This design was run with modified .lib files in place of the original ASAP7 PDK's. Gate delays, capacitances and power were changed (see the excerpt below), so these are not the results of the original ASAP7. The PDK's .lef, .gds and wire RC files are unchanged.

**src/rtl/eth_rx_mem_reader.sv**
```systemverilog
// Host-side reader for the Ethernet RX capture memory: issues port-B reads, absorbs the RAM latency
// and streams the bytes out as valid/ready with a last flag. Optional LFSR payload check: RX_LFSR_CHECK_EN.
module eth_rx_mem_reader #(
  parameter int unsigned ADDR_WIDTH = 16,
  parameter int unsigned LEN_WIDTH  = 16,
  parameter int unsigned RD_LATENCY = 1,
  parameter int unsigned BUF_DEPTH  = 4
) (
  input  logic                  i_clk,
  input  logic                  i_rst_n,
  input  logic                  i_start,
  input  logic                  i_abort,
  input  logic [ADDR_WIDTH-1:0] i_base_addr,
  input  logic [LEN_WIDTH-1:0]  i_byte_count,
  output logic [ADDR_WIDTH-1:0] o_mem_addr,
  input  logic [7:0]            i_mem_data,
`ifdef RX_LFSR_CHECK_EN
  input  logic [7:0]            i_lfsr_data,
`endif
  output logic [7:0]            o_data,
  output logic                  o_valid,
  input  logic                  i_ready,
  output logic                  o_last,
  output logic                  o_busy,
  output logic                  o_done,
  output logic                  o_lfsr_enable,
  output logic [15:0]           o_err_count
);

  localparam int unsigned PTR_W = $clog2(BUF_DEPTH);
  localparam int unsigned CNT_W = PTR_W + 1;

  localparam logic [2:0] S_IDLE  = 3'd0;
  localparam logic [2:0] S_READ  = 3'd1;
  localparam logic [2:0] S_DRAIN = 3'd2;
  localparam logic [2:0] S_FLUSH = 3'd3;
  localparam logic [2:0] S_DONE  = 3'd4;

  logic [2:0]            state, state_n;
  logic [RD_LATENCY-1:0] vpipe, vpipe_n;
  logic [7:0]            buf_mem [BUF_DEPTH];
  logic [PTR_W-1:0]      rd_ptr, rd_ptr_n, wr_ptr, wr_ptr_n;
  logic [CNT_W-1:0]      buf_cnt, buf_cnt_n;
  logic [LEN_WIDTH-1:0]  remain, remain_n, total, total_n, out_idx, out_idx_n;
  logic [ADDR_WIDTH-1:0] addr_n;
  logic [7:0]            head_n;
  logic                  issue, wr, pop, abort_now, space, pipe_empty_n;

  // Next-state, issue and buffer bookkeeping
  always_comb begin
    state_n      = state;
    issue        = 1'b0;
    addr_n       = o_mem_addr;
    remain_n     = remain;
    total_n      = total;
    pop          = o_valid & i_ready;
    out_idx_n    = out_idx + LEN_WIDTH'(pop);
    abort_now    = i_abort && ((state == S_READ) || (state == S_DRAIN));
    wr           = vpipe[RD_LATENCY-1] && (state != S_FLUSH) && !abort_now;
    space        = (32'($countones(vpipe)) + 32'(buf_cnt)) < BUF_DEPTH;
    pipe_empty_n = (RD_LATENCY'({vpipe, 1'b0}) == '0);
    if (abort_now) begin
      rd_ptr_n  = '0;
      wr_ptr_n  = '0;
      buf_cnt_n = '0;
    end else begin
      rd_ptr_n  = rd_ptr + PTR_W'(pop);
      wr_ptr_n  = wr_ptr + PTR_W'(wr);
      buf_cnt_n = buf_cnt + CNT_W'(wr) - CNT_W'(pop);
    end
    case (state)
      S_IDLE: begin
        if (i_start) begin
          if (i_byte_count == '0) begin
            state_n = S_DONE;
          end else begin
            // First address goes out on the start edge so data lands RD_LATENCY edges later
            issue     = 1'b1;
            addr_n    = i_base_addr;
            remain_n  = i_byte_count - LEN_WIDTH'(1);
            total_n   = i_byte_count;
            out_idx_n = '0;
            state_n   = S_READ;
          end
        end
      end
      S_READ: begin
        if (abort_now) begin
          state_n = S_FLUSH;
        end else if (remain == '0) begin
          state_n = S_DRAIN;
        end else if (space) begin
          issue    = 1'b1;
          addr_n   = o_mem_addr + ADDR_WIDTH'(1);
          remain_n = remain - LEN_WIDTH'(1);
          if (remain == LEN_WIDTH'(1)) state_n = S_DRAIN;
        end
      end
      S_DRAIN: begin
        if (abort_now) state_n = S_FLUSH;
        else if ((buf_cnt_n == '0) && pipe_empty_n) state_n = S_DONE;
      end
      S_FLUSH: begin
        if (pipe_empty_n) state_n = S_IDLE;
      end
      S_DONE:  state_n = S_IDLE;
      default: state_n = S_IDLE;
    endcase
    vpipe_n = RD_LATENCY'({vpipe, issue});
    head_n  = (wr && (wr_ptr == rd_ptr_n)) ? i_mem_data : buf_mem[rd_ptr_n];
  end

  always_ff @(posedge i_clk or negedge i_rst_n) begin
    if (!i_rst_n) begin
      state      <= S_IDLE;
      vpipe      <= '0;
      rd_ptr     <= '0;
      wr_ptr     <= '0;
      buf_cnt    <= '0;
      remain     <= '0;
      total      <= '0;
      out_idx    <= '0;
      o_mem_addr <= '0;
      o_data     <= '0;
      o_valid    <= 1'b0;
      o_last     <= 1'b0;
      o_busy     <= 1'b0;
      o_done     <= 1'b0;
    end else begin
      state      <= state_n;
      vpipe      <= vpipe_n;
      rd_ptr     <= rd_ptr_n;
      wr_ptr     <= wr_ptr_n;
      buf_cnt    <= buf_cnt_n;
      remain     <= remain_n;
      total      <= total_n;
      out_idx    <= out_idx_n;
      o_mem_addr <= addr_n;
      if (buf_cnt_n != '0) o_data <= head_n;
      o_valid    <= (buf_cnt_n != '0);
      o_last     <= (buf_cnt_n != '0) && (out_idx_n == total_n - LEN_WIDTH'(1));
      o_busy     <= (state_n != S_IDLE);
      o_done     <= (state_n == S_DONE);
    end
  end

  // Buffer storage carries no reset; occupancy is tracked by buf_cnt
  always_ff @(posedge i_clk) begin
    if (wr) buf_mem[wr_ptr] <= i_mem_data;
  end

`ifdef RX_LFSR_CHECK_EN
  // Generator must advance in the same cycle as the accepted beat
  assign o_lfsr_enable = pop;

  always_ff @(posedge i_clk or negedge i_rst_n) begin
    if (!i_rst_n) begin
      o_err_count <= '0;
    end else if ((state == S_IDLE) && i_start) begin
      o_err_count <= '0;
    end else if (pop && (o_data != i_lfsr_data) && (o_err_count != 16'hFFFF)) begin
      o_err_count <= o_err_count + 16'd1;
    end
  end
`else
  assign o_lfsr_enable = 1'b0;
  assign o_err_count   = '0;
`endif

endmodule
```
**config.mk**
```make
export PLATFORM = asap7
export DESIGN_NAME = eth_rx_mem_reader
export DESIGN_NICKNAME = d
export VERILOG_FILES = /design/src/rtl/eth_rx_mem_reader.sv
export SDC_FILE = /design/constraint.sdc
export NUM_CORES = 1
export LEC_CHECK = 0
export BUFFER_PORTS_ARGS = -buffer_cell BUFx2_ASAP7_75t_R
export CORE_MARGIN = 1
export CORE_UTILIZATION = 64
export CORNER = WC
export CTS_CLUSTER_SIZE = 30
export DETAILED_ROUTE_END_ITERATION = 6
export PLACE_DENSITY = 0.87
export SLEW_MARGIN = 20
export SYNTH_ARGS = -nofsm -noshare
export SYNTH_HDL_FRONTEND = slang
export SYNTH_SLANG_ARGS = --single-unit
export TNS_END_PERCENT = 5
export WC_NLDM_LIB_FILES = /design/modified/asap7sc7p5t_AO_RVT_SS_nldm_211120.lib /design/modified/asap7sc7p5t_INVBUF_RVT_SS_nldm_220122.lib /design/modified/asap7sc7p5t_OA_RVT_SS_nldm_211120.lib /design/modified/asap7sc7p5t_SIMPLE_RVT_SS_nldm_211120.lib /design/modified/asap7sc7p5t_SEQ_RVT_SS_nldm_220123.lib
```
**constraint.sdc**
```tcl
# times in ps, capacitances in fF
create_clock -name i_clk -period 3500 [get_ports i_clk]
set_input_delay 175 -clock i_clk [delete_from_list [all_inputs] [get_ports i_clk]]
set_output_delay 175 -clock i_clk [all_outputs]
set_load 3 [all_outputs]
```
**asap7_excerpts/config.mk**
```make
# From asap7/config.mk (excerpt)
# A value set with ?= is a default, which the design's own settings replace.
export DONT_USE_CELLS          = *x1p*_ASAP7* *xp*_ASAP7*
export DONT_USE_CELLS          += SDF* ICG*
export IO_PLACER_H             ?= M4
export IO_PLACER_V             ?= M5
export MIN_ROUTING_LAYER       ?= M2
export MIN_CLK_ROUTING_LAYER   ?= M4
export MAX_ROUTING_LAYER       ?= M7
```
**asap7_excerpts/tech.lef**
```lef
# From asap7/lef/asap7_tech_1x_201209.lef (excerpt)
LAYER M2
  TYPE ROUTING ;
  DIRECTION HORIZONTAL ;
  WIDTH 0.018 ;
  PITCH 0.045 0.036 ;
END M2
LAYER M3
  TYPE ROUTING ;
  DIRECTION VERTICAL ;
  PITCH 0.036 ;
  WIDTH 0.018 ;
END M3
LAYER M4
  TYPE ROUTING ;
  DIRECTION HORIZONTAL ;
  PITCH 0.048 ;
  WIDTH 0.024 ;
END M4
LAYER M5
  TYPE ROUTING ;
  DIRECTION VERTICAL ;
  PITCH 0.048 ;
  WIDTH 0.024 ;
END M5
LAYER M6
  TYPE ROUTING ;
  DIRECTION HORIZONTAL ;
  PITCH 0.064 ;
  WIDTH 0.032 ;
END M6
LAYER M7
  TYPE ROUTING ;
  DIRECTION VERTICAL ;
  PITCH 0.064 ;
  WIDTH 0.032 ;
  TYPE ROUTING ;
  DIRECTION VERTICAL ;
END M7
# From asap7/lef/asap7sc7p5t_28_R_1x_220121a.lef (excerpt)
SITE asap7sc7p5t
  CLASS CORE ;
  SIZE 0.054 BY 0.270 ;
END asap7sc7p5t
```
**asap7_excerpts/setRC.tcl**
```tcl
# From asap7/setRC.tcl (excerpt)
# kohm/um and fF/um, for estimates until the routed wires are extracted.
set_layer_rc -layer M2 -resistance 4.62311E-02 -capacitance 1.84542E-01
set_layer_rc -layer M3 -resistance 3.63251E-02 -capacitance 1.53955E-01
set_layer_rc -layer M4 -resistance 2.03083E-02 -capacitance 1.89434E-01
set_layer_rc -layer M5 -resistance 1.93005E-02 -capacitance 1.71593E-01
set_layer_rc -layer M6 -resistance 1.18619E-02 -capacitance 1.76146E-01
set_layer_rc -layer M7 -resistance 1.25311E-02 -capacitance 1.47030E-01
set_wire_rc -signal -resistance 3.23151E-02 -capacitance 1.73323E-01
set_wire_rc -clock -resistance 5.13971E-02 -capacitance 1.44549E-01
```
**asap7_excerpts/modified/cells.lib**
```liberty
/* modified .lib (not the original values) */
/* An excerpt, not the whole library; the values are the modified ones that the flow read. It holds,
   for a selection of cell families, the type with the most total area after synthesis of the first
   run. Some cells of the worst setup path after layout of the first run are included. Delay tables
   are given for some arcs of that path, cut to the rows and columns near its slews and loads. Where
   several tables fit an arc's edges, the slowest sets its delay; tables that set no delay on this
   path are left out. The other tables are samples, cut to their first index points. All files have
   the units and conditions of the first. Other cells, attributes and tables are omitted. */
/* /design/modified/asap7sc7p5t_AO_RVT_SS_nldm_211120.lib (modified) */
library (asap7sc7p5t_AO_RVT_SS_nldm_211120) {
  delay_model : table_lookup;
  capacitive_load_unit (1,ff);
  leakage_power_unit : "1pW";
  time_unit : "1ps";
  voltage_unit : "1V";
  nom_voltage : 0.63;
  lu_table_template (delay_template_7x7_x1) {
    variable_1 : input_net_transition;
    variable_2 : total_output_net_capacitance;
  }
  power_lut_template (power_template_7x7_x1) {
    variable_1 : input_transition_time;
    variable_2 : total_output_net_capacitance;
  }
  cell (AO21x1_ASAP7_75t_R) {
    area : 0.08748;
    leakage_power () {
      value : 1372.19;
    }
    pin (Y) {
      direction : output;
      function : "(A1 * A2) + (B)";
      timing () {
        related_pin : "A1";
        timing_sense : positive_unate;
        timing_type : combinational;
        cell_rise (delay_template_7x7_x1) {
          index_1 ("5, 10");
          index_2 ("0.72, 1.44, 2.88");
          values ( \
            "26.0022, 31.5353, 41.7294", \
            "27.3328, 32.8692, 43.0619" \
          );
        }
      }
      internal_power () {
        related_pin : "B";
        when : "(!A1 * !A2)";
        rise_power (power_template_7x7_x1) {
          index_1 ("5, 10, 20");
          index_2 ("0.72, 1.44, 2.88");
          values ( \
            "0.0437607, 0.0451963, 0.0462934", \
            "0.0424931, 0.0439842, 0.045185", \
            "0.0401625, 0.0414818, 0.0429757" \
          );
        }
      }
    }
    pin (A1) {
      direction : input;
      capacitance : 0.478491;
    }
    pin (A2) {
      direction : input;
      capacitance : 0.491274;
    }
    pin (B) {
      direction : input;
      capacitance : 0.492101;
    }
  }
}
/* /design/modified/asap7sc7p5t_INVBUF_RVT_SS_nldm_220122.lib (modified) */
library (asap7sc7p5t_INVBUF_RVT_SS_nldm_211120) {
  lu_table_template (delay_template_7x7_x1) {
    variable_1 : input_net_transition;
    variable_2 : total_output_net_capacitance;
  }
  cell (BUFx2_ASAP7_75t_R) {
    area : 0.0729;
    leakage_power () {
      value : 1414.43;
    }
    pin (Y) {
      direction : output;
      function : "A";
    }
    pin (A) {
      direction : input;
      capacitance : 0.541955;
    }
  }
  cell (BUFx3_ASAP7_75t_R) {
    area : 0.08748;
    pin (Y) {
      direction : output;
      function : "A";
      timing () {
        related_pin : "A";
        timing_sense : positive_unate;
        timing_type : combinational;
        cell_rise (delay_template_7x7_x1) {
          index_1 ("20, 40, 80");
          index_2 ("11.52, 23.04, 46.08, 92.16");
          values ( \
            "50.7227, 75.7821, 125.628, 225.134", \
            "57.4992, 82.5923, 132.451, 231.966", \
            "67.7308, 92.7345, 142.578, 242.106" \
          );
        }
      }
    }
    pin (A) {
      direction : input;
      capacitance : 0.628846;
    }
  }
  cell (INVx1_ASAP7_75t_R) {
    area : 0.04374;
    leakage_power () {
      value : 530.369;
    }
    pin (Y) {
      direction : output;
      function : "!A";
      timing () {
        related_pin : "A";
        timing_sense : negative_unate;
        timing_type : combinational;
        cell_rise (delay_template_7x7_x1) {
          index_1 ("80, 160");
          index_2 ("1.44, 2.88");
          values ( \
            "58.3224, 80.8769", \
            "77.5348, 109.05" \
          );
        }
        cell_fall (delay_template_7x7_x1) {
          index_1 ("80, 160, 320");
          index_2 ("0.72, 1.44, 2.88");
          values ( \
            "39.2439, 52.2529, 71.325", \
            "53.1055, 71.0691, 97.3497", \
            "71.0814, 96.3898, 133.315" \
          );
        }
      }
    }
    pin (A) {
      direction : input;
      capacitance : 0.630855;
    }
  }
}
/* /design/modified/asap7sc7p5t_OA_RVT_SS_nldm_211120.lib (modified) */
library (asap7sc7p5t_OA_RVT_SS_nldm_211120) {
  lu_table_template (delay_template_7x7_x1) {
    variable_1 : input_net_transition;
    variable_2 : total_output_net_capacitance;
  }
  power_lut_template (power_template_7x7_x1) {
    variable_1 : input_transition_time;
    variable_2 : total_output_net_capacitance;
  }
  cell (OAI21x1_ASAP7_75t_R) {
    area : 0.11664;
    leakage_power () {
      value : 916.421;
    }
    pin (Y) {
      direction : output;
      function : "(!A1 * !A2) + (!B)";
      timing () {
        related_pin : "B";
        timing_sense : negative_unate;
        timing_type : combinational;
        when : "(!A1 * A2)";
        cell_rise (delay_template_7x7_x1) {
          index_1 ("20, 40, 80, 160");
          index_2 ("0.72, 1.44");
          values ( \
            "20.8719, 25.5966", \
            "27.5517, 34.1503", \
            "35.8184, 45.167", \
            "46.8724, 59.4297" \
          );
        }
      }
      internal_power () {
        related_pin : "B";
        when : "(!A1 * A2)";
        rise_power (power_template_7x7_x1) {
          index_1 ("5, 10, 20");
          index_2 ("0.72, 1.44, 2.88");
          values ( \
            "0.190028, 0.192406, 0.194492", \
            "0.186651, 0.189023, 0.192387", \
            "0.182096, 0.185292, 0.187533" \
          );
        }
      }
    }
    pin (A1) {
      direction : input;
      capacitance : 1.33671;
    }
    pin (A2) {
      direction : input;
      capacitance : 1.13668;
    }
    pin (B) {
      direction : input;
      capacitance : 1.51783;
    }
  }
}
/* /design/modified/asap7sc7p5t_SIMPLE_RVT_SS_nldm_211120.lib (modified) */
library (asap7sc7p5t_SIMPLE_RVT_SS_nldm_211120) {
  lu_table_template (delay_template_7x7_x1) {
    variable_1 : input_net_transition;
    variable_2 : total_output_net_capacitance;
  }
  cell (AND2x2_ASAP7_75t_R) {
    area : 0.08748;
    leakage_power () {
      value : 1942.28;
    }
    pin (Y) {
      direction : output;
      function : "(A * B)";
    }
    pin (A) {
      direction : input;
      capacitance : 0.554895;
    }
    pin (B) {
      direction : input;
      capacitance : 0.608081;
    }
  }
  cell (AND3x1_ASAP7_75t_R) {
    area : 0.08748;
    pin (Y) {
      direction : output;
      function : "(A * B * C)";
      timing () {
        related_pin : "B";
        timing_sense : positive_unate;
        timing_type : combinational;
        cell_rise (delay_template_7x7_x1) {
          index_1 ("80, 160, 320");
          index_2 ("0.72, 1.44");
          values ( \
            "50.7177, 56.929", \
            "62.3483, 68.7834", \
            "79.3562, 86.3673" \
          );
        }
      }
    }
    pin (A) {
      direction : input;
      capacitance : 0.680348;
    }
    pin (B) {
      direction : input;
      capacitance : 0.633805;
    }
    pin (C) {
      direction : input;
      capacitance : 0.632825;
    }
  }
  cell (MAJx2_ASAP7_75t_R) {
    area : 0.13122;
    leakage_power () {
      value : 2044.89;
    }
    pin (Y) {
      direction : output;
      function : "(A * B) + (A * C) + (B * C)";
      timing () {
        related_pin : "A";
        timing_sense : positive_unate;
        timing_type : combinational;
        cell_rise (delay_template_7x7_x1) {
          index_1 ("5, 10, 20");
          index_2 ("1.44, 2.88, 5.76");
          values ( \
            "41.223, 48.8794, 62.1379", \
            "43.206, 50.8411, 64.1157", \
            "47.3622, 54.9805, 68.23" \
          );
        }
      }
    }
    pin (A) {
      direction : input;
      capacitance : 0.566998;
    }
    pin (B) {
      direction : input;
      capacitance : 1.06715;
    }
    pin (C) {
      direction : input;
      capacitance : 0.900273;
    }
  }
  cell (NAND2x1_ASAP7_75t_R) {
    area : 0.08748;
    leakage_power () {
      value : 836.318;
    }
    pin (Y) {
      direction : output;
      function : "(!A) + (!B)";
      timing () {
        related_pin : "A";
        timing_sense : negative_unate;
        timing_type : combinational;
        cell_rise (delay_template_7x7_x1) {
          index_1 ("5, 10");
          index_2 ("0.72, 1.44, 2.88");
          values ( \
            "15.851, 20.8772, 30.7176", \
            "17.5921, 22.6614, 32.5428" \
          );
        }
      }
    }
    pin (A) {
      direction : input;
      capacitance : 1.20237;
    }
    pin (B) {
      direction : input;
      capacitance : 1.20178;
    }
  }
  cell (NOR2x1_ASAP7_75t_R) {
    area : 0.08748;
    leakage_power () {
      value : 662.74;
    }
    pin (Y) {
      direction : output;
      function : "(!A * !B)";
      timing () {
        related_pin : "A";
        timing_sense : negative_unate;
        timing_type : combinational;
        cell_rise (delay_template_7x7_x1) {
          index_1 ("5, 10, 20");
          index_2 ("0.72, 1.44");
          values ( \
            "15.897, 21.1981", \
            "17.7576, 23.098", \
            "20.9785, 26.3589" \
          );
        }
      }
    }
    pin (A) {
      direction : input;
      capacitance : 1.23167;
    }
    pin (B) {
      direction : input;
      capacitance : 1.25191;
    }
  }
  cell (OR3x1_ASAP7_75t_R) {
    area : 0.08748;
    leakage_power () {
      value : 576.835;
    }
    pin (Y) {
      direction : output;
      function : "(A) + (B) + (C)";
      timing () {
        related_pin : "B";
        timing_sense : positive_unate;
        timing_type : combinational;
        cell_fall (delay_template_7x7_x1) {
          index_1 ("10, 20");
          index_2 ("0.72, 1.44");
          values ( \
            "75.7206, 85.3157", \
            "79.3778, 88.9826" \
          );
        }
      }
    }
    pin (A) {
      direction : input;
      capacitance : 0.488769;
    }
    pin (B) {
      direction : input;
      capacitance : 0.454704;
    }
    pin (C) {
      direction : input;
      capacitance : 0.455167;
    }
  }
  cell (TIEHIx1_ASAP7_75t_R) {
    area : 0.04374;
    leakage_power () {
      value : 0.519119;
    }
    pin (H) {
      direction : output;
      function : "1";
    }
  }
  cell (XNOR2x2_ASAP7_75t_R) {
    area : 0.16038;
    leakage_power () {
      value : 1869.58;
    }
    pin (Y) {
      direction : output;
      function : "(A * B) + (!A * !B)";
      timing () {
        related_pin : "A";
        timing_sense : positive_unate;
        timing_type : combinational;
        when : "B";
        cell_rise (delay_template_7x7_x1) {
          index_1 ("5, 10, 20");
          index_2 ("1.44, 2.88");
          values ( \
            "59.9402, 71.0022", \
            "62.4277, 73.4936", \
            "67.3305, 78.3761" \
          );
        }
      }
    }
    pin (A) {
      direction : input;
      capacitance : 0.920235;
    }
    pin (B) {
      direction : input;
      capacitance : 0.875967;
    }
  }
}
/* /design/modified/asap7sc7p5t_SEQ_RVT_SS_nldm_220123.lib (modified) */
library (asap7sc7p5t_SEQ_RVT_SS_nldm_220123) {
  lu_table_template (delay_template_7x7) {
    variable_1 : input_net_transition;
    variable_2 : total_output_net_capacitance;
  }
  power_lut_template (passive_power_template_7x1) {
    variable_1 : input_transition_time;
  }
  cell (DFFASRHQNx1_ASAP7_75t_R) {
    area : 0.37908;
    leakage_power () {
      value : 2602.85;
    }
    pin (QN) {
      direction : output;
      function : "IQN";
      timing () {
        related_pin : "CLK";
        timing_sense : non_unate;
        timing_type : rising_edge;
        cell_fall (delay_template_7x7) {
          index_1 ("20, 40");
          index_2 ("1.44, 2.88");
          values ( \
            "149.511, 171.81", \
            "160.35, 182.665" \
          );
        }
      }
    }
    pin (CLK) {
      direction : input;
      capacitance : 0.568516;
      internal_power () {
        when : "(!D * !RESETN * !SETN * !QN)";
        rise_power (passive_power_template_7x1) {
          index_1 ("5, 10, 20");
          values ( \
            "0.110379, 0.109562, 0.108267" \
          );
        }
      }
    }
    pin (D) {
      direction : input;
      capacitance : 0.691432;
    }
    pin (RESETN) {
      direction : input;
      capacitance : 0.922273;
    }
    pin (SETN) {
      direction : input;
      capacitance : 1.3446;
    }
    ff (IQN,IQNN) {
      clear : "!SETN";
      clocked_on : "CLK";
      next_state : "!D";
      preset : "!RESETN";
    }
  }
}
```
# results with the modified .lib
* Use of the excerpt's cells after synthesis of the first run
Instances and area:
- DFFASRHQNx1 | number 86, area of all instances 32.601 sq um
- AO21x1 | number 76, area of all instances 6.648 sq um
- OAI21x1 | number 45, area of all instances 5.249 sq um
- XNOR2x2 | number 28, area of all instances 4.491 sq um
- BUFx2 | number 59, area of all instances 4.301 sq um
- NOR2x1 | number 47, area of all instances 4.112 sq um
- OR3x1 | number 45, area of all instances 3.937 sq um
- AND2x2 | number 40, area of all instances 3.499 sq um
- INVx1 | number 75, area of all instances 3.280 sq um
- AND3x1 | number 37, area of all instances 3.237 sq um
- NAND2x1 | number 31, area of all instances 2.712 sq um
- MAJx2 | number 1, area of all instances 0.131 sq um
- BUFx3 | number 1, area of all instances 0.087 sq um
- TIEHIx1 | number 1, area of all instances 0.044 sq um
- other types (24) | number 213, area of all instances 31.070 sq um
- total | number 785, area of all instances 105.399 sq um

* Cell delays on the worst setup path of the routed design of the first run
Extracted parasitics: loads include the wires, and delays are computed at the effective capacitance, not at the whole load.
Launch: path type register -> register, launch clock arrival 130.0 ps
Arc by arc:
- DFFASRHQNx1 | arc CLK->QN, edges rise->fall, wire delay to the input 0.0 ps, input slew 25.6 ps, load capacitance 2.87 fF, arc delay 174.5 ps
- INVx1 | arc A->Y, edges fall->rise, wire delay to the input 0.4 ps, input slew 94.5 ps, load capacitance 1.74 fF, arc delay 66.7 ps
- AND3x1 | arc B->Y, edges rise->rise, wire delay to the input 0.2 ps, input slew 81.8 ps, load capacitance 0.67 fF, arc delay 50.5 ps
- BUFx3 | arc A->Y, edges rise->rise, wire delay to the input 0.0 ps, input slew 22.4 ps, load capacitance 39.38 fF, arc delay 100.2 ps
- OA21x2 | arc A2->Y, edges rise->rise, wire delay to the input 5.1 ps, input slew 216.0 ps, load capacitance 5.77 fF, arc delay 138.6 ps
- OR2x2 | arc A->Y, edges rise->rise, wire delay to the input 0.5 ps, input slew 84.9 ps, load capacitance 13.06 fF, arc delay 156.9 ps
- INVx1 | arc A->Y, edges rise->fall, wire delay to the input 1.0 ps, input slew 179.4 ps, load capacitance 2.71 fF, arc delay 98.3 ps
- BUFx2 | arc A->Y, edges fall->fall, wire delay to the input 0.1 ps, input slew 111.3 ps, load capacitance 11.08 fF, arc delay 82.6 ps
- AND2x2 | arc B->Y, edges fall->fall, wire delay to the input 4.3 ps, input slew 70.6 ps, load capacitance 0.50 fF, arc delay 47.1 ps
- OR3x1 | arc B->Y, edges fall->fall, wire delay to the input 0.0 ps, input slew 13.4 ps, load capacitance 0.55 fF, arc delay 74.8 ps
- OA211x2 | arc B->Y, edges fall->fall, wire delay to the input 0.0 ps, input slew 33.2 ps, load capacitance 0.62 fF, arc delay 93.3 ps
- OR3x1 | arc C->Y, edges fall->fall, wire delay to the input 0.1 ps, input slew 33.7 ps, load capacitance 1.95 fF, arc delay 99.9 ps
- OAI21x1 | arc B->Y, edges fall->rise, wire delay to the input 0.3 ps, input slew 57.2 ps, load capacitance 0.84 fF, arc delay 32.4 ps
At the end point: arrival time 1357.9 ps, required time 3562.5 ps, setup slack 2204.6 ps

# results with the modified .lib
==> results_dict.tcl, run 1 <==
set metrics [dict create \
    status "finished clean" \
    yosysWarningCount 1 \
    ios 90 \
    io_buffers 72 \
    worstPathArrival_ps 1358 \
    hold_path.class "in2async" \
    max-slew-margin-rel_pct 22.94 \
    wire_per_inst_um 1.960 \
    dpl.hpwl_mm 1.487 \
    tightest_slew_ps 246.6 \
    synth_top_area_cell "DFFASRHQNx1" \
    n_antenna_cell 0 \
    placedCellCount 1006 \
    fin_setup_tns_ps 0 \
    nNetsFinal 976 \
    fin_cells 1038 \
    synth_seq_area_share_pct 39.78 \
    finalSetupViolCount 0 \
    power.internal_mw 0.07502 \
    die_area_um2 220.0 \
    drt_iter0_drc 164 \
    cts.sinks 118 \
    core-area_um2 162.4 \
    postCtsHoldBufs 0 \
    ant_nets 0 \
    fmax_ghz 0.7720 \
    postPlaceCellArea_um2 114.7 \
    ys_async_sr_fraction_pct 72.88 \
    clock_latency_ps 130 \
    grt_max_degree 51 \
    postCtsSetupRepairBufs 0 \
    start_util_pct 64.90 \
    ys_ff_latch 118 \
    syn-instance-count 785 \
    cp.required_ps 3563 \
    p_per_area_mw_per_mm2 1377 \
    clkPwrFrac_pct 19.2 \
    worst_ir_drop_vdd_mv 0.5842 \
    p_switching_mw 0.08916 \
    via_per_inst 7.425 \
    die_y_um 14.83 \
    cts.htree.levels 4 \
    hold_violations 0 \
    grt_pass1_wl_mm 3.318 \
    critPathCaptureType "flop" \
    post_cts_resized 0 \
    wl_m3_um 952 \
    grt_use_total_pct 11.34 \
    cts_max_path_buffers 2 \
    fin_skew_ps 8.693 \
    cts_inserted_buffers 17 \
    place.gp.congestion 0.6083 \
    avgSynthCellArea_um2 0.1343 \
    routed_wl_mm 2.034 \
    path_clk_slew_ps 26 \
    synth_common_cells "86 x DFFASRHQNx1, 76 x AO21x1, 75 x INVx1" \
    top_layer "M5" \
    crit_path_max_fanout 40 \
    areaGrowthSynthToFinish_pct 13.68 \
    synth.area.top_cells "DFFASRHQNx1 31%, DFFHQNx1 8.9%, AO21x1 6.3%, OAI21x1 5.0%, XNOR2x2 4.3%" \
    dieWidth_um 14.83 \
    p_leak_nw 797.8 \
    maxCapViolations 0 \
    wl_m2_um 737 \
    ys.flop_type "DFFASRHQNx1" \
    netlist_area_um2 105.4 \
    ys_types 38 \
    layout-drive-gt1-share_pct 30.08 \
    drc 0 \
    crit_type "reg2reg" \
    dr_total_vias 7707 \
    fin_crit_ps 1295 \
    synth_most_common_cell "DFFASRHQNx1" \
    switching_share_pct 54.05 \
    comb_power_share_pct 55.5 \
    cts_root_buf "BUFx4" \
    rsz0062_at_grt "false" \
    pwr-share-seq_pct 25.3 \
    drt_pass1_iterations 4 \
    rows 47 \
    grt-ovfl-total 0 \
    maxSlewViolCount 0 \
    wl_m4_um 274 \
    first_global_vias 6983 \
    start_kind "flop" \
    yosysTopAreaCellShare_pct 30.93 \
    post-route-period-util_pct 37.01 \
    cts_tree "built" \
    design_area_um2 119.8 \
]
==> state kept, by name, summed over array words and instances, names as in the netlist, 2 cells and up <==
| signal | flops |
|---|---|
| state | 2 |
| o_data | 8 |
| rd_ptr | 2 |
| remain | 16 |
| out_idx | 16 |
| buf_cnt | 3 |
| o_mem_addr | 16 |
| total | 16 |
| wr_ptr | 2 |
| buf_mem | 32 |
==> worst max-delay path: stages, from the launching register on <==
cell,delay (ps)
DFFASRHQNx1,175
INVx1,67
AND3x1,51
BUFx3,100
OA21x2,139
OR2x2,157
INVx1,98
BUFx2,83
AND2x2,47
OR3x1,75
OA211x2,93
OR3x1,100
OAI21x1,32
==> power by group through the flow <==
stage               Combinational, mW  Sequential [mW]  Clock (mW)
CTS                            0.0911           0.0415      0.0318
global placement               0.0893           0.0415           0
floorplan                      0.0794           0.0397           0
detailed placement             0.0907           0.0417           0
finish                         0.0916           0.0417      0.0317
global route                   0.0961           0.0426      0.0331
==> path summary, 6_finish.rpt <==
kind / from / end / slack [ps] / cells after the start
setup / recovery: state[0] / o_data[4] / 2205 / 12
max in group asynchronous: i_rst_n / out_idx[0] / 3210 / 2
setup reg to reg: state[0] / o_data[4] / 2205 / 12
min in group i_clk: i_base_addr[3] / o_mem_addr[3] / 81 / 3
hold / removal: i_rst_n / o_mem_addr[10] / 41 / 1
hold reg to reg: total[6] / total[6] / 138 / 1
==> cell families (layout without fill, tap and decap cells) <==
kind of cell,after synthesis,count (layout),share of synthesized area [%]
compound gates,223,223,23.13
xor+xnor,41,41,6.253
fa+ha+maj,1,1,0.1245
buf+inv,137,195,7.442
flops,118,118,39.78
other cells,2,103,0.08300
simple gates,263,263,23.18
==> per-layer routing <==
metal | GRT usage, % | up-vias
M1 | - | 2883
M6 | 0 | 0
M2 | 27.46 | 4171
M3 | 20.97 | 577
M5 | 3.889 | 0
M4 | 3.631 | 76
M7 | 0 | -
==> stage by stage <==
step	hold slack, ps	util (%)	total power [mW]	worst slack [ps]
floorplan	129.3	-	0.1191	2320
global placement	137.0	70.25	0.1308	2199
detailed placement	135.2	70.65	0.1324	2185
CTS	50.14	73.78	0.1644	2211
global route	42.78	73.78	0.1718	2161
finish	41.44	73.78	0.1650	2205
==> placed cells by master, fill, tap and decap left out, drive strengths merged, types with 17 or more instances in the layout <==
master     instances
DFFHQN            32
AND2              40
XNOR2             29
INV               90
DFFASRHQN         86
TIELO             17
NAND2             31
OA21              35
OAI21             45
AO21              76
AND3              37
OR3               45
OA211             23
TIEHI             86
BUF              104
NOR2              47
==> area by class of cell <==
type                            count  area, um^2
Clock inverter                     15       1.706
Clock buffer                       17       3.368
Sequential cell                   118       41.93
Multi-Input combinational cell    528       55.54
Fill cell                         826       42.59
Tap cell                           94       2.741
Timing Repair Buffer               87       6.648
Inverter                           76       3.383
Tie cell                          103       4.505
Note: power is estimated with default switching activity, not from simulation.
==> run 2, diff against run 1 <==
Settings changed: CORE_UTILIZATION 64 to 60, PLACE_DENSITY 0.87 to 0.83.
Clock period 3500 ps to 1300 ps, I/O delays scaled along.
# results with the modified .lib
==> results_dict.tcl, run 2 (synthesis gave the netlist of run 1 again) <==
set metrics [dict create \
    status "finished clean" \
    crit_path_max_fanout 6 \
    clock_latency_ps 130 \
    worstPathArrival_ps 1315 \
    largest_register_ffs 32 \
    finalSetupViolCount 0 \
    postCtsSetupRepairBufs 0 \
    fmax_ghz 0.8320 \
    path_clk_slew_ps 27 \
    cts.htree.levels 4 \
    max-slew-margin-rel_pct 32.24 \
    wire_per_inst_um 1.863 \
    wl_m3_um 980 \
    p_leak_nw 829.7 \
    grt_max_degree 63 \
    hold_depth 4 \
    grt_use_total_pct 10.91 \
    cts_max_path_buffers 2 \
    crit_type "reg2reg" \
    grt_pass1_wl_mm 3.275 \
    areaGrowthSynthToFinish_pct 17.10 \
    r2r_cells 9 \
    critPathCaptureType "flop" \
    final_core_util_pct 72.28 \
    maxSlewViolCount 0 \
    hold_violations 0 \
    fillers 888 \
    fin_crit_ps 1202 \
    fin_skew_ps 11.20 \
    dieWidth_um 15.25 \
    dpl.hpwl_mm 1.454 \
    hold_path.class "in2reg" \
    postCtsHoldBufs 35 \
    dr_total_vias 7651 \
    fin_setup_tns_ps 0 \
    drt_iter0_drc 142 \
    regMostFlops "buf_mem" \
    first_global_vias 6948 \
    cts_root_buf "BUFx4" \
    cts_tree "built" \
    core-area_um2 170.8 \
    rsz0062_at_grt "false" \
    maxCapViolations 0 \
    routed_wl_mm 2.021 \
    ios 90 \
    layout-drive-gt1-share_pct 33.16 \
    n_antenna_cell 0 \
    reg2reg_from "o_mem_addr[3]" \
    p_per_area_mw_per_mm2 3598 \
    place.gp.congestion 0.5950 \
    drt_pass1_iterations 4 \
    min_from "i_base_addr[9]" \
    drc 0 \
    die_y_um 15.25 \
    critical_path.startpoint "o_mem_addr[3]" \
    wl_m2_um 729 \
    start_util_pct 61.72 \
    mostFrequentLayoutCells "123 x BUFx2, 86 x DFFASRHQNx1, 86 x TIEHIx1" \
    wl_m4_um 240 \
    final_common_cell "BUFx2" \
    tightest_slew_ps 216.8 \
    nNetsFinal 1021 \
    cp.required_ps 1413 \
    cts_inserted_buffers 17 \
    via_per_inst 7.052 \
    rows 48 \
    ant_nets 0 \
    post-route-period-util_pct 92.46 \
    io_buffers 72 \
    grt-ovfl-total 0 \
    worst_ir_drop_vdd_mv 1.375 \
    start_kind "flop" \
    cts.sinks 118 \
    die_area_um2 232.7 \
]
run 2: cell count changes in the layout (fill, tap and decap cells not counted), moves of 2 or more:
cell,delta
INVx6,-3
INVx4,+2
INVx3,-3
BUFx2,+45
run 2: layout make-up:
| class | count | area [um^2] | share of cell area, % |
|---|---|---|---|
| flip-flops and latches | 118 | 41.93 | 33.98 |
| inverters | 76 | 3.368 | 2.729 |
| clock inverters | 15 | 1.895 | 1.536 |
| well taps | 96 | 2.799 | 2.268 |
| clock buffers | 17 | 3.368 | 2.729 |
| multi-input cells | 528 | 55.54 | 45.00 |
| tie cells | 103 | 4.505 | 3.650 |
| repair buffers | 132 | 10.02 | 8.116 |
run 2: final timing paths:
path,end,slack (ps)
max,o_mem_addr[15],98
min,o_mem_addr[9],3
max in group asynchronous,o_last,1182
min in group asynchronous,o_mem_addr[8],21
max reg2reg,o_mem_addr[15],98
min reg2reg,total[6],141
run 2: routing by layer:
layer | part of all wire [%] | up-vias | global-route usage [%]
M1 | - | 2974 | -
M2 | 36 | 4110 | 25.69
M3 | 48 | 503 | 21.02
M4 | 12 | 64 | 3.641
M5 | 3.5 | 0 | 3.289
M6 | 0 | 0 | 0
M7 | 0 | - | 0
run 2: critical path, stage by stage, from the launching register on:
cell         delay, ps
DFFASRHQNx1        191
OR5x1              192
OR4x1              137
OR2x2               95
OR3x1               93
OR2x2               95
OR3x1              118
OR3x1              116
OA22x2              82
OA21x2              66
run 2: per-stage QoR:
stage | instances | hold slack, ps | total power, mW | cell area (um^2) | setup slack, ps
floorplan | 886 | 20.65 | 0.3195 | 109.8 | 120.5
finish | 1085 | 2.956 | 0.4441 | 123.4 | 98.01
CTS | 1077 | 0.1536 | 0.4434 | 122.7 | 104.8
global route | 1085 | 0.1863 | 0.4647 | 123.4 | 75.81
global placement | 1008 | 85.28 | 0.3533 | 114.6 | 123.8
detailed placement | 1010 | 86.50 | 0.3563 | 114.8 | 111.2
run 2: power breakdown:
part | switching (mW) | internal, mW | leakage (nW)
sequential | 0.0369 | 0.0735 | 198
clock | 0.0468 | 0.0378 | 70.9
combinational | 0.156 | 0.0927 | 561
total | 0.239 | 0.204 | 830
==> run 3, diff against run 2 <==
Settings changed: CORE_MARGIN 1 to default, CORE_UTILIZATION 60 to 35, PLACE_DENSITY 0.83 to default.
# results with the modified .lib
==> results_dict.tcl, run 3 (synthesis gave the netlist of run 1 again) <==
set metrics [dict create \
    postPlaceCellArea_um2 116.0 \
    largest_register_ffs 32 \
    wl_m3_mm 1.001 \
    via_per_inst 6.837 \
    fin_skew_ps 10.14 \
    status "finished clean" \
    mostFrequentLayoutCells "131 x BUFx2, 86 x DFFASRHQNx1, 86 x TIEHIx1" \
    finalPower_mw 0.4558 \
    design_area_um2 126.5 \
    cts_inserted_buffers 17 \
    cts_tree "built" \
    fin_crit_ps 1200 \
    first_global_vias 7042 \
    wl_m2_um 919 \
    n_antenna_cell 0 \
    place.gp.congestion 0.5488 \
    grt_use_total_pct 7.180 \
    finalSetupViolCount 0 \
    grt-ovfl-total 0 \
    maxCapViolations 0 \
    routed_wl_mm 2.143 \
    hold_depth 4 \
    drt_pass1_iterations 4 \
    cts.htree.levels 4 \
    wire_per_inst_um 1.907 \
    rows 63 \
    dpl.hpwl_mm 1.506 \
    nNetsFinal 1030 \
    dieWidth_um 19.35 \
    min_from "i_byte_count[7]" \
    worstHoldEndpoint "remain[7]" \
    io_buffers 72 \
    fillers 1494 \
    wl_m4_um 131 \
    r2r_cells 9 \
    register_area_um2 41.93 \
    maxSlewViolCount 0 \
    fin_setup_tns_ps 0 \
    grt_pass1_wl_mm 3.437 \
    ant_nets 0 \
    clock_latency_ps 133 \
    cts.sinks 118 \
    pre_cts_ws_ps 118.4 \
    regMostFlops "buf_mem" \
    die_y_um 19.35 \
    crit_path_max_fanout 6 \
    critPathCaptureType "flop" \
    areaGrowthSynthToFinish_pct 20.06 \
    drt_iter0_drc 137 \
    drc 0 \
    worst_ir_drop_vdd_mv 0.9131 \
    cts_max_path_buffers 2 \
    layout-drive-gt1-share_pct 33.77 \
    post-route-period-util_pct 92.28 \
    fmax_ghz 0.8336 \
    tightest_slew_ps 229.6 \
    ios 90 \
    rsz0062_at_grt "false" \
    grt_max_degree 60 \
    start_kind "flop" \
    core-area_um2 293.9 \
    path_clk_slew_ps 30 \
    hold_violations 0 \
    multi_input_area_um2 55.54 \
    start_util_pct 35.86 \
    fin_ws_ps 100.4 \
    dr_total_vias 7685 \
    final_common_cell "BUFx2" \
    cts_root_buf "BUFx4" \
    cp.required_ps 1417 \
    die_area_um2 374.5 \
    p_leak_nw 849.9 \
    timing.rr.end "o_mem_addr[15]" \
    hold_path.class "in2reg" \
    hold_slack_ps 8.064 \
    reg2reg_from "o_mem_addr[2]" \
    crit_type "reg2reg" \
    worstPathArrival_ps 1317 \
    p_per_area_mw_per_mm2 3602 \
    max-slew-margin-rel_pct 28.24 \
    regToRegSetupSlack_ps 100 \
]
## run 3: changes by cell type in the layout (fill, tap and decap cells not counted), sizes merged
cell and delta:
BUF +9, INV -5, CKINVDC +5
## run 3: layer usage
layer | global-route usage [%] | part of all wire (%) | up-vias
M7 | 0 | 0 | -
M6 | 0 | 0 | 0
M5 | 2.627 | 4.2 | 0
M4 | 1.909 | 6.1 | 75
M3 | 13.21 | 47 | 296
M2 | 17.60 | 43 | 4322
M1 | - | - | 2992
## run 3: cell type report
class | count | area share [%]
Timing Repair Buffer | 141 | 8.469
Clock inverter | 15 | 2.719
Inverter | 76 | 2.662
Tap cell | 126 | 2.904
Sequential cell | 118 | 33.14
Multi-Input combinational cell | 528 | 43.89
Tie cell | 103 | 3.560
Clock buffer | 17 | 2.662
## run 3: worst max path at each step
stage                     cells past startpoint  slack, ps        endpoint           from
after global placement                        9        131  o_mem_addr[15]  o_mem_addr[2]
after CTS                                     9        112  o_mem_addr[15]  o_mem_addr[2]
final                                         9        100  o_mem_addr[15]  o_mem_addr[2]
after floorplan                              12        120       o_data[5]        o_valid
after global routing                          9         79  o_mem_addr[15]  o_mem_addr[2]
after detailed placement                      9        118  o_mem_addr[15]  o_mem_addr[2]
## run 3: what timing repair did
item | CTS | global route
hold buffers | 45 | 1
hold endpoints to repair | 109 | 7
setup buffers | 0 | 0
## run 3: power by group
group	total, mW	internal [mW]	switching [mW]
registers	0.109	0.0734	0.0357
clock network	0.0974	0.0407	0.0566
logic	0.249	0.0933	0.155
## run 3: metrics by stage
stage          std cells  util [%]
2_1_floorplan        886         -
4_1_cts             1121     42.94
3_3_place_gp        1042     39.40
3_5_place_dp        1044     39.47
6_report            1124     43.05
5_1_grt             1124     43.05
## run 3: critical path, cell delays in order (launching register included)
cell and delay (ps):
DFFASRHQNx1 184, OR5x1 186, OR4x1 139, OR2x2 99, OR3x1 94, OR2x2 96, OR3x1 120, OR3x1 117
OA22x2 82, OA21x2 66
